## src/rtl/interrupt_sequencer_if.sv

```systemverilog
// Signal bundle between the interrupt latches/control logic and the interrupt sequencer.
// The sequencer is the slave: it samples the request/status inputs and drives the sequence strobes.
`ifndef INTERRUPT_SEQUENCER_KINDS
`define INTERRUPT_SEQUENCER_KINDS
`define NONE  3'd0
`define RST_i 3'd1
`define NMI_i 3'd2
`define IRQ_i 3'd3
`endif

interface interrupt_sequencer_if;
    logic        nmiL;
    logic        irqL;
    logic        resL;
    logic        iFlag;
    logic        boundary;
    logic        rdy;
    logic [2:0]  activeInt;
    logic        forceBrk;
    logic        suppressWr;
    logic [15:0] vecAddr;
    logic        vecLoadLo;
    logic        vecLoadHi;
    logic        setIFlag;
    logic        bFlagOut;
    logic        intHandled;

    modport master (
        output nmiL, irqL, resL, iFlag, boundary, rdy,
        input  activeInt, forceBrk, suppressWr, vecAddr, vecLoadLo, vecLoadHi,
               setIFlag, bFlagOut, intHandled
    );

    modport slave (
        input  nmiL, irqL, resL, iFlag, boundary, rdy,
        output activeInt, forceBrk, suppressWr, vecAddr, vecLoadLo, vecLoadHi,
               setIFlag, bFlagOut, intHandled
    );
endinterface

```

## src/rtl/interrupt_sequencer.sv

```systemverilog
// Turns latched NMI/IRQ/RES requests into the 7-step hardware interrupt sequence.
// All outputs are registered and computed from the next state, so they line up with the step they describe.
module interrupt_sequencer #(
    parameter logic [15:0] VEC_NMI = 16'hFFFA,
    parameter logic [15:0] VEC_RES = 16'hFFFC,
    parameter logic [15:0] VEC_IRQ = 16'hFFFE
) (
    input  logic                  phi1,
    input  logic                  rstAll,
    interrupt_sequencer_if.slave  bus
);

    typedef enum logic [1:0] {
        ST_IDLE     = 2'd0,
        ST_SEQ      = 2'd1,
        ST_HOLD_RES = 2'd2
    } state_t;

    state_t      state_r, state_s;
    logic [2:0]  cnt_r, cnt_s;
    logic [2:0]  active_r, active_s;
    logic        nmi_pend_r, nmi_pend_s;
    logic        nmi_prev_r, nmi_prev_s;
    logic        handled_r, handled_s;
    logic        nmi_edge_s, nmi_req_s, irq_req_s;

    logic        force_brk_r, force_brk_s;
    logic        suppress_wr_r, suppress_wr_s;
    logic [15:0] vec_addr_r, vec_addr_s;
    logic        vec_lo_r, vec_lo_s;
    logic        vec_hi_r, vec_hi_s;
    logic        set_i_r, set_i_s;

    function automatic logic [15:0] vec_base(input logic [2:0] kind);
        case (kind)
            `NMI_i:  vec_base = VEC_NMI;
            `RST_i:  vec_base = VEC_RES;
            `IRQ_i:  vec_base = VEC_IRQ;
            default: vec_base = 16'h0000;
        endcase
    endfunction

    // Next-state: reset hold overrides everything, otherwise advance only when rdy is high.
    always_comb begin
        nmi_edge_s = nmi_prev_r & ~bus.nmiL;
        nmi_req_s  = nmi_pend_r | nmi_edge_s;
        irq_req_s  = ~bus.irqL & ~bus.iFlag;
        state_s    = state_r;
        cnt_s      = cnt_r;
        active_s   = active_r;
        handled_s  = handled_r;
        nmi_prev_s = nmi_prev_r;
        nmi_pend_s = nmi_req_s;
        if (!bus.resL) begin
            state_s    = ST_HOLD_RES;
            cnt_s      = 3'd0;
            active_s   = `NONE;
            handled_s  = 1'b0;
            nmi_prev_s = bus.rdy ? bus.nmiL : nmi_prev_r;
        end else if (bus.rdy) begin
            nmi_prev_s = bus.nmiL;
            handled_s  = 1'b0;
            case (state_r)
                ST_IDLE: begin
                    if (bus.boundary && nmi_req_s) begin
                        state_s  = ST_SEQ;
                        cnt_s    = 3'd0;
                        active_s = `NMI_i;
                    end else if (bus.boundary && irq_req_s) begin
                        state_s  = ST_SEQ;
                        cnt_s    = 3'd0;
                        active_s = `IRQ_i;
                    end else begin
                        state_s  = ST_IDLE;
                    end
                end
                ST_SEQ: begin
                    if (cnt_r == 3'd6) begin
                        state_s   = ST_IDLE;
                        cnt_s     = 3'd0;
                        active_s  = `NONE;
                        handled_s = 1'b1;
                    end else begin
                        cnt_s = cnt_r + 3'd1;
                        // An NMI may still hijack an IRQ while the vector has not been fetched.
                        if (active_r == `IRQ_i && nmi_req_s && cnt_r <= 3'd4) begin
                            active_s = `NMI_i;
                        end else begin
                            active_s = active_r;
                        end
                        if (cnt_r == 3'd4 && active_s == `NMI_i) begin
                            nmi_pend_s = 1'b0;
                        end else begin
                            nmi_pend_s = nmi_req_s;
                        end
                    end
                end
                ST_HOLD_RES: begin
                    state_s  = ST_SEQ;
                    cnt_s    = 3'd0;
                    active_s = `RST_i;
                end
                default: begin
                    state_s  = ST_IDLE;
                    cnt_s    = 3'd0;
                    active_s = `NONE;
                end
            endcase
        end else begin
            state_s = state_r;
        end
    end

    // Strobe decode from the upcoming step so the registered outputs match it.
    always_comb begin
        force_brk_s   = (state_s == ST_SEQ) && (cnt_s <= 3'd1);
        suppress_wr_s = (state_s == ST_SEQ) && (cnt_s >= 3'd2) && (cnt_s <= 3'd4) && (active_s == `RST_i);
        vec_lo_s      = (state_s == ST_SEQ) && (cnt_s == 3'd5);
        vec_hi_s      = (state_s == ST_SEQ) && (cnt_s == 3'd6);
        set_i_s       = vec_hi_s;
        if (vec_lo_s) begin
            vec_addr_s = vec_base(active_s);
        end else if (vec_hi_s) begin
            vec_addr_s = vec_base(active_s) + 16'd1;
        end else begin
            vec_addr_s = 16'h0000;
        end
    end

    // State and output registers.
    always_ff @(posedge phi1 or posedge rstAll) begin
        if (rstAll) begin
            state_r       <= ST_IDLE;
            cnt_r         <= 3'd0;
            active_r      <= `NONE;
            nmi_pend_r    <= 1'b0;
            nmi_prev_r    <= 1'b1;
            handled_r     <= 1'b0;
            force_brk_r   <= 1'b0;
            suppress_wr_r <= 1'b0;
            vec_addr_r    <= 16'h0000;
            vec_lo_r      <= 1'b0;
            vec_hi_r      <= 1'b0;
            set_i_r       <= 1'b0;
        end else begin
            state_r       <= state_s;
            cnt_r         <= cnt_s;
            active_r      <= active_s;
            nmi_pend_r    <= nmi_pend_s;
            nmi_prev_r    <= nmi_prev_s;
            handled_r     <= handled_s;
            force_brk_r   <= force_brk_s;
            suppress_wr_r <= suppress_wr_s;
            vec_addr_r    <= vec_addr_s;
            vec_lo_r      <= vec_lo_s;
            vec_hi_r      <= vec_hi_s;
            set_i_r       <= set_i_s;
        end
    end

    assign bus.activeInt  = active_r;
    assign bus.forceBrk   = force_brk_r;
    assign bus.suppressWr = suppress_wr_r;
    assign bus.vecAddr    = vec_addr_r;
    assign bus.vecLoadLo  = vec_lo_r;
    assign bus.vecLoadHi  = vec_hi_r;
    assign bus.setIFlag   = set_i_r;
    assign bus.bFlagOut   = 1'b0;
    assign bus.intHandled = handled_r;

endmodule

```

## src/flat_wrapper.sv

```systemverilog
// flat-port wrapper written by rule: the top's interface ports become plain ports
module interrupt_sequencer_flat 
#(
    parameter logic [15:0] VEC_NMI = 16'hFFFA,
    parameter logic [15:0] VEC_RES = 16'hFFFC,
    parameter logic [15:0] VEC_IRQ = 16'hFFFE
)
  (phi1, rstAll, bus_nmiL, bus_irqL, bus_resL, bus_iFlag, bus_boundary, bus_rdy, bus_activeInt, bus_forceBrk, bus_suppressWr, bus_vecAddr, bus_vecLoadLo, bus_vecLoadHi, bus_setIFlag, bus_bFlagOut, bus_intHandled);
  interrupt_sequencer_if bus_i ();
  input  logic phi1;
  input  logic rstAll;
  input wire logic [$bits(bus_i.nmiL)-1:0] bus_nmiL;
  input wire logic [$bits(bus_i.irqL)-1:0] bus_irqL;
  input wire logic [$bits(bus_i.resL)-1:0] bus_resL;
  input wire logic [$bits(bus_i.iFlag)-1:0] bus_iFlag;
  input wire logic [$bits(bus_i.boundary)-1:0] bus_boundary;
  input wire logic [$bits(bus_i.rdy)-1:0] bus_rdy;
  output wire logic [$bits(bus_i.activeInt)-1:0] bus_activeInt;
  output wire logic [$bits(bus_i.forceBrk)-1:0] bus_forceBrk;
  output wire logic [$bits(bus_i.suppressWr)-1:0] bus_suppressWr;
  output wire logic [$bits(bus_i.vecAddr)-1:0] bus_vecAddr;
  output wire logic [$bits(bus_i.vecLoadLo)-1:0] bus_vecLoadLo;
  output wire logic [$bits(bus_i.vecLoadHi)-1:0] bus_vecLoadHi;
  output wire logic [$bits(bus_i.setIFlag)-1:0] bus_setIFlag;
  output wire logic [$bits(bus_i.bFlagOut)-1:0] bus_bFlagOut;
  output wire logic [$bits(bus_i.intHandled)-1:0] bus_intHandled;
  assign bus_i.nmiL = bus_nmiL;
  assign bus_i.irqL = bus_irqL;
  assign bus_i.resL = bus_resL;
  assign bus_i.iFlag = bus_iFlag;
  assign bus_i.boundary = bus_boundary;
  assign bus_i.rdy = bus_rdy;
  assign bus_activeInt = bus_i.activeInt;
  assign bus_forceBrk = bus_i.forceBrk;
  assign bus_suppressWr = bus_i.suppressWr;
  assign bus_vecAddr = bus_i.vecAddr;
  assign bus_vecLoadLo = bus_i.vecLoadLo;
  assign bus_vecLoadHi = bus_i.vecLoadHi;
  assign bus_setIFlag = bus_i.setIFlag;
  assign bus_bFlagOut = bus_i.bFlagOut;
  assign bus_intHandled = bus_i.intHandled;
  interrupt_sequencer #(.VEC_NMI(VEC_NMI), .VEC_RES(VEC_RES), .VEC_IRQ(VEC_IRQ)) u_core (.phi1(phi1), .rstAll(rstAll), .bus(bus_i));
endmodule
```

## config.mk

```make
export PLATFORM = ihp-sg13g2
export DESIGN_NAME = interrupt_sequencer_flat
export DESIGN_NICKNAME = d
export VERILOG_FILES = /design/src/rtl/interrupt_sequencer_if.sv /design/src/rtl/interrupt_sequencer.sv /design/src/flat_wrapper.sv
export SDC_FILE = /design/constraint.sdc
export NUM_CORES = 1
export LEC_CHECK = 0
export BUFFER_PORTS_ARGS = -buffer_cell sg13g2_buf_4
export CAP_MARGIN = 30
export CORE_AREA = 25 25 88 91
export DETAILED_ROUTE_END_ITERATION = 6
export DIE_AREA = 0 0 113 116
export PLACE_DENSITY = 0.88
export SLEW_MARGIN = 20
export SYNTH_ARGS = -nofsm -noshare
export SYNTH_HDL_FRONTEND = slang
export SYNTH_SLANG_ARGS = --single-unit
```

## constraint.sdc

```tcl
create_clock -name phi1 -period 1.7 [get_ports phi1]
set_clock_uncertainty 0.05 [all_clocks]
set_input_delay 0.17 -clock phi1 [delete_from_list [all_inputs] [get_ports phi1]]
set_output_delay 0.17 -clock phi1 [all_outputs]
set_load 0.01 [all_outputs]
```

==> results.json, run 1 <==
{
  "status": "completed",
  "postLayoutCellArea_um2": 2399,
  "die_height_um": 116,
  "place_inst": 160,
  "area_growth_pct": 19.96,
  "grt_use_total_pct": 4.783,
  "synth-compound-area-share_pct": 15.24,
  "final_cell_mix": "32 x buf_4, 18 x dfrbpq_1, 15 x nor2_1, 15 x inv_1, 14 x a21oi_1",
  "ys_types": 34,
  "synthesis.nets": 147,
  "synth_flop_cell": "dfrbpq_1",
  "ys_warn_count": 1,
  "path_class": "reg -> reg",
  "reg2reg_slack_ps": 370,
  "final_util_pct": 59.82,
  "wl_per_cell_um": 24.88,
  "syn-cell-area_um2": 1999,
  "reg2regPathDepth": 6,
  "ys_seq_elements": 18,
  "fin_crit_ps": 1328,
  "cts_root_buf": "buf_2",
  "grt.overflow.total": 0,
  "grt_max_degree": 9,
  "clkSinkCount": 18,
  "p_per_area_nw_per_um2": 344.8,
  "drv_fanout": 0,
  "hold_class": "in -> reg",
  "hold_depth": 2,
  "first_iter_violations": 98,
  "max_stage_delay_ps": 260,
  "tns_ps": 0,
  "rows": 17,
  "postCtsSetupBuffers": 0,
  "hold_slack_ps": 85.62,
  "cts_tree": "built",
  "slew_headroom_pct": 87.89,
  "synth_seq_area_share_pct": 44.10,
  "diodes": 0,
  "cpMaxStageDelayCell": "dfrbpq_1",
  "io_buffers": 32,
  "ios": 34,
  "netlist_instances": 139,
  "drive_gt1_share_pct": 26.95,
  "dp_worst_setup_slack_ps": 365.0,
  "place.gp.congestion": 0.5549,
  "synthXorXnorAreaFrac_pct": 0,
  "grt_pass1_vias": 1042,
  "via_count": 1012,
  "drt_pass1_iterations": 4,
  "setup_ws_ps": 372.0,
  "clkSlewWorstSetupHoldPaths_ps": 60,
  "die_w_um": 113,
  "power_mw": 0.8269,
  "tightest_slew_ps": 303.6,
  "final_cells": 167,
  "cts_resized": 0,
  "nWellTaps": 0,
  "placed_cell_area_um2": 2342,
  "crit_path_start_kind": "flip-flop",
  "antenna_left": 0,
  "h-tree-depth": 2,
  "required_ps": 1690,
  "timing.fmax_mhz": 753.0,
  "nFillCells": 202,
  "path_max_fanout": 7,
  "core_um2": 4010,
  "max-cap-violations": 0,
  "layout.cells.most_common": "buf_4",
  "crit_path_end_kind": "flip-flop",
  "synth_comb_area_leader": "simple AND/OR/NAND/NOR gates",
  "die_area_um2": 13110,
  "slew_viol_final": 0,
  "fin_crit_sh_pct": 78.12,
  "rsz0062_at_grt": "false",
  "regArea_um2": 881.8,
  "clk_path_buf_depth": 2,
  "start_util_pct": 49.86,
  "peakVddDrop_uv": 3889,
  "cts_made_buffers": 5,
  "hold_violations": 0,
  "grt_pass1_wl_mm": 6.825,
  "totalWireLength_mm": 4.155,
  "power_leakage_nw": 119.2,
  "post-dp-hpwl_mm": 3.394,
  "ctsHoldBuffers": 0,
  "setup_viol": 0,
  "antenna_found_initial": 0,
  "nNetsFinal": 175,
  "crit_path_cell_trace": "nor2b_2, nand2_1, a21oi_1, a221oi_1, nand2b_2, nor4_2",
  "synth_simple_gate_area_share_pct": 26.41,
  "avgSynthCellArea_um2": 14.38,
  "via_per_inst": 6.060,
  "synth.area.mux_share_pct": 0.9983,
  "clkLatencyLatePin_ps": 190,
  "drc": 0,
  "critPathArrivalTime_ps": 1320,
  "multi_input_comb_area_um2": 852.8
}
flip-flops by register name (all words and copies together) (netlist names):
| register | flops |
|---|---|
| u_core.bus.activeInt | 3 |
| u_core.bus.forceBrk | 1 |
| u_core.bus.intHandled | 1 |
| u_core.bus.suppressWr | 1 |
| u_core.bus.vecAddr | 3 |
| u_core.bus.vecLoadHi | 1 |
| u_core.bus.vecLoadLo | 1 |
| u_core.cnt_r | 3 |
| u_core.nmi_pend_r | 1 |
| u_core.nmi_prev_r | 1 |
| u_core.state_r | 2 |
cell usage after synthesis, types with 2 or more instances:
cell,instances,area share (%)
a22oi_1,4,2.2
o21ai_1,7,3.2
buf_1,15,5.4
nor3_1,6,2.7
inv_1,13,3.5
and2_1,3,1.4
nor2_1,15,5.4
a221oi_1,2,1.5
nand4_1,4,2.2
dfrbpq_1,18,44
nor2b_1,2,0.91
or2_1,4,1.8
a21oi_1,14,6.4
nand2_1,8,2.9
buf_8,2,2.4
nand3b_1,2,1.3
or4_1,2,1.5
nor4_1,2,1.1
power breakdown:
| group | switching [mW] | internal, mW |
|---|---|---|
| clock network | 0.0892 | 0.0619 |
| registers | 0.00803 | 0.581 |
| logic | 0.0493 | 0.0376 |
area by class of cell:
| class | count | area share (%) |
|---|---|---|
| flip-flops and latches | 18 | 36.76 |
| multi-input cells | 87 | 35.55 |
| repair buffers | 40 | 21.79 |
| inverters | 14 | 3.253 |
| clock buffers | 5 | 1.891 |
| clock inverters | 2 | 0.4539 |
| tie cells | 1 | 0.3026 |
cells by family (layout without fill, tap and decap cells):
logic type | after synthesis | after routing
flops | 18 | 18
mux | 1 | 1
simple gates | 56 | 56
compound gates | 30 | 30
other cells | 1 | 1
buf+inv | 33 | 61
worst max-delay path: cells and delay by family (launching register included):
kind               cells  cell delay [ps]
and+or+nand+nor        4              670
DFF                    1              260
AOI/OAI and AO/OA      2              200
routing by layer:
layer,GRT usage (%),wire length (um),vias up
Metal1,-,-,525
Metal3,6.915,1791,36
Metal4,0,184,0
Metal2,12.80,2179,451
Metal5,0,0,-
final timing paths:
path	start	to
worst max register to register	u_core.state_r[0]$_DFF_PP0_	u_core.bus.vecLoadLo$_DFF_PP0_
worst min register to register	u_core.cnt_r[1]$_DFF_PP0_	u_core.bus.vecLoadLo$_DFF_PP0_
min in group asynchronous	rstAll	u_core.bus.vecAddr[1]$_DFF_PP0_
worst max-delay path	u_core.state_r[0]$_DFF_PP0_	u_core.bus.vecLoadLo$_DFF_PP0_
worst min-delay path	bus_resL	u_core.state_r[1]$_DFF_PP0_
max in group asynchronous	rstAll	u_core.bus.suppressWr$_DFF_PP0_
Power figures use the tool's default switching activity.
==> run 2, diff against run 1 <==
Settings changed: ABC_AREA set to 1, CORE_AREA 25 25 88 91 to not set, CORE_MARGIN set to 25, CORE_UTILIZATION set to 47, DIE_AREA 0 0 113 116 to not set, PLACE_DENSITY 0.88 to 0.86.
Clock period 1.7 ns to 1.2 ns, I/O delays scaled along.
==> results.json, run 2 <==
{
  "hold_slack_ps": 56.10,
  "fin_crit_ps": 1254,
  "fin_crit_sh_pct": 104.5,
  "drt-metal2-wl_mm": 2.016,
  "synth_commonest_cells": "21 x inv_1, 18 x dfrbpq_1, 15 x buf_1, 15 x nand2_1, 15 x nor2_1",
  "ys_types": 24,
  "synthesis.nets": 148,
  "via_per_inst": 5.522,
  "reg2regPathDepth": 10,
  "yosysMostFrequentCell": "inv_1",
  "first_iter_violations": 121,
  "area_growth_pct": 31.90,
  "hold_violations": 0,
  "slew_viol_final": 0,
  "die_w_um": 113.6,
  "ys_warn_count": 1,
  "power_mw": 1.157,
  "core_um2": 3803,
  "drt_pass1_iterations": 4,
  "die_height_um": 113.6,
  "power_leakage_nw": 101.2,
  "clkSlewWorstSetupHoldPaths_ps": 60,
  "tightest_slew_ps": 212.8,
  "layout.cells.most_common": "buf_4",
  "synth_seq_area_share_pct": 46.42,
  "cp_top_family": "simple AND/OR/NAND/NOR gates",
  "grt_pass1_wl_mm": 6.242,
  "status": "finished with violations",
  "ios": 34,
  "antenna_left": 0,
  "cp_num_buf_inv": 1,
  "diodes": 0,
  "grt_use_total_pct": 4.560,
  "drive_gt1_share_pct": 40.22,
  "clkLatencyLatePin_ps": 180,
  "grt_max_degree": 9,
  "antenna_found_initial": 0,
  "cpMaxStageDelayCell": "dfrbpq_2",
  "path_class": "reg -> reg",
  "tns_ps": -131.6,
  "clkSinkCount": 18,
  "ctsHoldBuffers": 0,
  "cp.depth": 10,
  "setup_viol": 5,
  "totalWireLength_mm": 4.078,
  "netlist_instances": 140,
  "max_stage_delay_ps": 210,
  "nWellTaps": 0,
  "grt_pass1_vias": 972,
  "synth_flop_cell": "dfrbpq_1",
  "syn-cell-area_um2": 1900,
  "cts_tree": "built",
  "yosysTopAreaCell": "dfrbpq_1",
  "ys_seq_elements": 18,
  "hold_depth": 2,
  "drc": 0,
  "rows": 16,
  "max-cap-violations": 0,
  "crit_path_cell_trace": "nor2b_2, buf_2, nand2_2, nand3_1, nor2_2, nor3_2, nand3_1, a21oi_2, nand2_2, a21oi_1",
  "setup_ws_ps": -53.55,
  "post-dp-hpwl_mm": 3.269,
  "violations": "setup timing",
  "synthTopCellsByArea": "dfrbpq_1 46%, inv_1 6.0%, buf_1 5.7%",
  "rsz0062_at_grt": "true",
  "io_buffers": 32,
  "final_cell_mix": "33 x buf_4, 21 x inv_1, 20 x buf_1, 15 x dfrbpq_1, 13 x nor2_1",
  "synth_top_area_share_pct": 46.42,
  "peakVddDrop_uv": 4903,
  "dp_worst_setup_slack_ps": -77.69,
  "wl_per_cell_um": 22.16,
  "via_count": 1016,
  "slew_headroom_pct": 91.51,
  "p_per_area_nw_per_um2": 461.5,
  "postLayoutCellArea_um2": 2506,
  "crit_path_end_kind": "flip-flop",
  "avgSynthCellArea_um2": 13.57,
  "timing.fmax_mhz": 797.7,
  "placed_cell_area_um2": 2290,
  "cts_root_buf": "buf_2",
  "drv_fanout": 0,
  "grt.overflow.total": 0,
  "path_max_fanout": 3,
  "start_util_pct": 49.95,
  "hold_class": "in -> reg",
  "dr_wl_metal4_um": 215,
  "wl_metal3_mm": 1.846,
  "place.gp.congestion": 0.5930,
  "h-tree-depth": 2,
  "required_ps": 1200,
  "clk_path_buf_depth": 2,
  "crit_path_start_kind": "flip-flop",
  "nNetsFinal": 192,
  "cts_made_buffers": 5,
  "die_area_um2": 12900,
  "critPathArrivalTime_ps": 1260
}
-- run 2: cells by family after synthesis --
group | synth area share (%)
AOI/OAI and AO/OA | 8.691
buffers and inverters | 14.33
DFF | 46.42
other | 0.3820
and+or+nand+nor | 30.18
-- run 2: routing by layer --
metal	up-vias	part of all wire [%]	track usage, %
Metal5	-	0	0
Metal1	517	-	-
Metal3	38	45	6.904
Metal4	0	5.3	0.3380
Metal2	461	49	11.60
-- run 2: final cells by class --
type | instances | area, um^2
clock buffers | 5 | 45.36
clock inverters | 2 | 10.89
fillers | 180 | 1297
inverters | 24 | 143.3
multi-input cells | 80 | 778.4
flip-flops and latches | 18 | 887.2
tie cells | 1 | 7.258
repair buffers | 54 | 633.2
-- run 2: timing repair --
action | in CTS | in global routing
endpoints found under the setup margin | 5 | 8
setup buffers | 8 | 6
resized for setup | 4 | 10
pin swaps | 4 | 6
-- run 2: report_power, final --
part           internal [mW]  total, mW  switching (mW)
Sequential             0.818      0.826         0.00757
Clock                 0.0877      0.212           0.124
Combinational         0.0531      0.119          0.0660
-- run 2: worst paths after layout --
check / start / endpoint / slack (ps)
min in group asynchronous: rstAll / u_core.bus.suppressWr$_DFF_PP0_ / 190
setup reg to reg: u_core.state_r[0]$_DFF_PP0_ / u_core.bus.vecAddr[10]$_DFF_PP0_ / -50
hold reg to reg: u_core.bus.activeInt[2]$_DFF_PP0_ / u_core.bus.activeInt[2]$_DFF_PP0_ / 270
max in group asynchronous: rstAll / u_core.bus.activeInt[0]$_DFF_PP0_ / 630
setup / recovery: u_core.state_r[0]$_DFF_PP0_ / u_core.bus.vecAddr[10]$_DFF_PP0_ / -50
hold / removal: bus_nmiL / u_core.nmi_prev_r$_DFFE_PP1P_ / 60
-- run 2: worst reg2reg max path, stage delays in order, from the launching register on --
cell,delay [ps]
dfrbpq_2,210
nor2b_2,120
buf_2,100
nand2_2,70
nand3_1,60
nor2_2,50
nor3_2,120
nand3_1,140
a21oi_2,90
nand2_2,70
a21oi_1,70
-- run 2: through the flow --
stage / util, % / cells
2_1_floorplan: - / 140
3_3_place_gp: 60.21 / 163
3_5_place_dp: 60.21 / 163
4_1_cts: 63.50 / 178
5_1_grt: 65.89 / 184
6_report: 65.89 / 184
==> run 3, diff against run 2 <==
Settings changed: CELL_PAD_IN_SITES_DETAIL_PLACEMENT set to 0, CELL_PAD_IN_SITES_GLOBAL_PLACEMENT set to 2, CORE_UTILIZATION 47 to 28, PLACE_DENSITY 0.86 to 0.85.
==> results.json, run 3 (synthesis gave the netlist of run 2 again) <==
{
  "die_area_um2": 17520,
  "fin_crit_ps": 1255,
  "cp_num_buf_inv": 2,
  "antenna_left": 0,
  "pwr-share-comb_pct": 10.3,
  "path_class": "reg -> reg",
  "antenna_found_initial": 0,
  "via_per_inst": 5.138,
  "grt_use_total_pct": 3.483,
  "violations": "setup timing",
  "ctsHoldBuffers": 0,
  "totalWireLength_mm": 4.449,
  "diodes": 0,
  "crit_path_end_kind": "flip-flop",
  "rsz0062_at_grt": "true",
  "drc": 0,
  "max-cap-violations": 0,
  "place.gp.congestion": 0.4741,
  "nNetsFinal": 203,
  "clk_path_buf_depth": 2,
  "required_ps": 1210,
  "cts_root_buf": "buf_4",
  "final_cell_mix": "38 x buf_4, 31 x buf_1, 19 x inv_1, 14 x dfrbpq_1, 13 x nand2_2",
  "p_per_area_nw_per_um2": 474.0,
  "drt_pass1_iterations": 4,
  "io_buffers": 32,
  "post-dp-hpwl_mm": 3.424,
  "layout.cells.most_common": "buf_4",
  "slew_headroom_pct": 91.81,
  "setup_viol": 5,
  "power_leakage_nw": 253.8,
  "tns_ps": -208.0,
  "slew_viol_final": 0,
  "grt_pass1_vias": 979,
  "grt_pass1_wl_mm": 6.616,
  "timing.fmax_mhz": 797.1,
  "ios": 34,
  "nFillCells": 420,
  "nWellTaps": 0,
  "critPathArrivalTime_ps": 1260,
  "path_common_cell": "nand2_2",
  "cts_made_buffers": 5,
  "clkLatencyLatePin_ps": 180,
  "hold_class": "in -> reg",
  "setup_ws_ps": -54.51,
  "power_frac_seq_pct": 66.2,
  "die_w_um": 132.4,
  "clkSlewWorstSetupHoldPaths_ps": 40,
  "hold_violations": 0,
  "first_iter_violations": 127,
  "die_height_um": 132.4,
  "crit_path_cell_trace": "nor2b_2, nand3_1, buf_1, a21oi_2, nand2_2, inv_2, nand2_2, a21oi_2, nand2_2, nor2_1",
  "area_growth_pct": 39.45,
  "cpMaxStageDelayCell": "dfrbpq_2",
  "clkSinkCount": 18,
  "grt_max_degree": 9,
  "p_int_mw": 1.041,
  "grt.overflow.total": 0,
  "switching_share_pct": 17.08,
  "max_stage_delay_ps": 210,
  "cp_top_family": "simple AND/OR/NAND/NOR gates",
  "wl_per_cell_um": 22.82,
  "p_sw_mw": 0.2144,
  "start_util_pct": 29.33,
  "crit_path_start_kind": "flip-flop",
  "reg2reg_slack_ps": -50,
  "drive_gt1_share_pct": 41.54,
  "rows": 21,
  "peakVddDrop_uv": 3364,
  "path_max_fanout": 4,
  "core_um2": 6477,
  "h-tree-depth": 2,
  "via_count": 1002,
  "cts_tree": "built",
  "tightest_slew_ps": 205.3,
  "hold_slack_ps": 45.73,
  "fin_crit_sh_pct": 104.5,
  "drv_fanout": 0,
  "status": "finished with violations",
  "clock_power_share_pct": 23.6
}
-- run 3: changes by cell type in the layout (fill, tap and decap cells not counted), moves of 2 or more --
cell / before / now
buf_1: 20 / 31
buf_2: 6 / 0
buf_4: 33 / 38
inv_1: 21 / 19
inv_2: 4 / 6
nor2_1: 13 / 11
nor2_2: 8 / 10
-- run 3: area by class of cell --
| type | instances | area (um^2) | area share (%) |
|---|---|---|---|
| clock inverters | 2 | 10.89 | 0.4110 |
| flip-flops and latches | 18 | 889.1 | 33.56 |
| inverters | 24 | 147.0 | 5.548 |
| tie cells | 1 | 7.258 | 0.2740 |
| repair buffers | 65 | 727.6 | 27.47 |
| multi-input cells | 80 | 794.7 | 30.00 |
| clock buffers | 5 | 72.58 | 2.740 |
-- run 3: through the flow --
stage          utilization, %  instances  setup WS [ps]  cell area, um^2  total power, mW
6_report                40.90        195         -54.51             2649            1.256
5_1_grt                 40.90        195         -164.5             2649            1.305
4_1_cts                 39.16        190         -6.954             2537            1.254
3_5_place_dp            36.92        176         -37.82             2391           0.9472
3_3_place_gp            36.92        176         -29.44             2391           0.9477
2_1_floorplan               -        140          86.73             1900           0.8993
-- run 3: final timing paths --
check | endpoint | startpoint | cells past startpoint
setup / recovery | u_core.bus.vecAddr[1]$_DFF_PP0_ | u_core.state_r[0]$_DFF_PP0_ | 10
hold / removal | u_core.state_r[1]$_DFF_PP0_ | bus_resL | 2
setup reg to reg | u_core.bus.vecAddr[1]$_DFF_PP0_ | u_core.state_r[0]$_DFF_PP0_ | 10
hold reg to reg | u_core.bus.activeInt[2]$_DFF_PP0_ | u_core.bus.activeInt[2]$_DFF_PP0_ | 2
max in group asynchronous | u_core.bus.activeInt[0]$_DFF_PP0_ | rstAll | 3
min in group asynchronous | u_core.bus.vecLoadLo$_DFF_PP0_ | rstAll | 2
-- run 3: power by group through the flow --
| stage | Clock, mW | Sequential, mW | Combinational [mW] |
|---|---|---|---|
| after global placement | 0 | 0.837 | 0.111 |
| after global routing | 0.331 | 0.831 | 0.143 |
| after CTS | 0.309 | 0.829 | 0.117 |
| after detailed placement | 0 | 0.837 | 0.110 |
| after floorplan | 0 | 0.836 | 0.0630 |
| final | 0.296 | 0.831 | 0.129 |
-- run 3: repair_timing --
item / 4_1_cts / 5_1_grt
setup buffers: 7 / 5
pin swaps: 6 / 10
endpoints found under the setup margin: 5 / 8
resized for setup: 5 / 18
-- run 3: routing by layer --
layer / GRT usage (%) / vias up / wire length (um)
Metal3: 4.445 / 33 / 1466
Metal2: 10.18 / 427 / 2783
Metal1: - / 542 / -
Metal5: 0 / - / 0
Metal4: 0 / 0 / 199
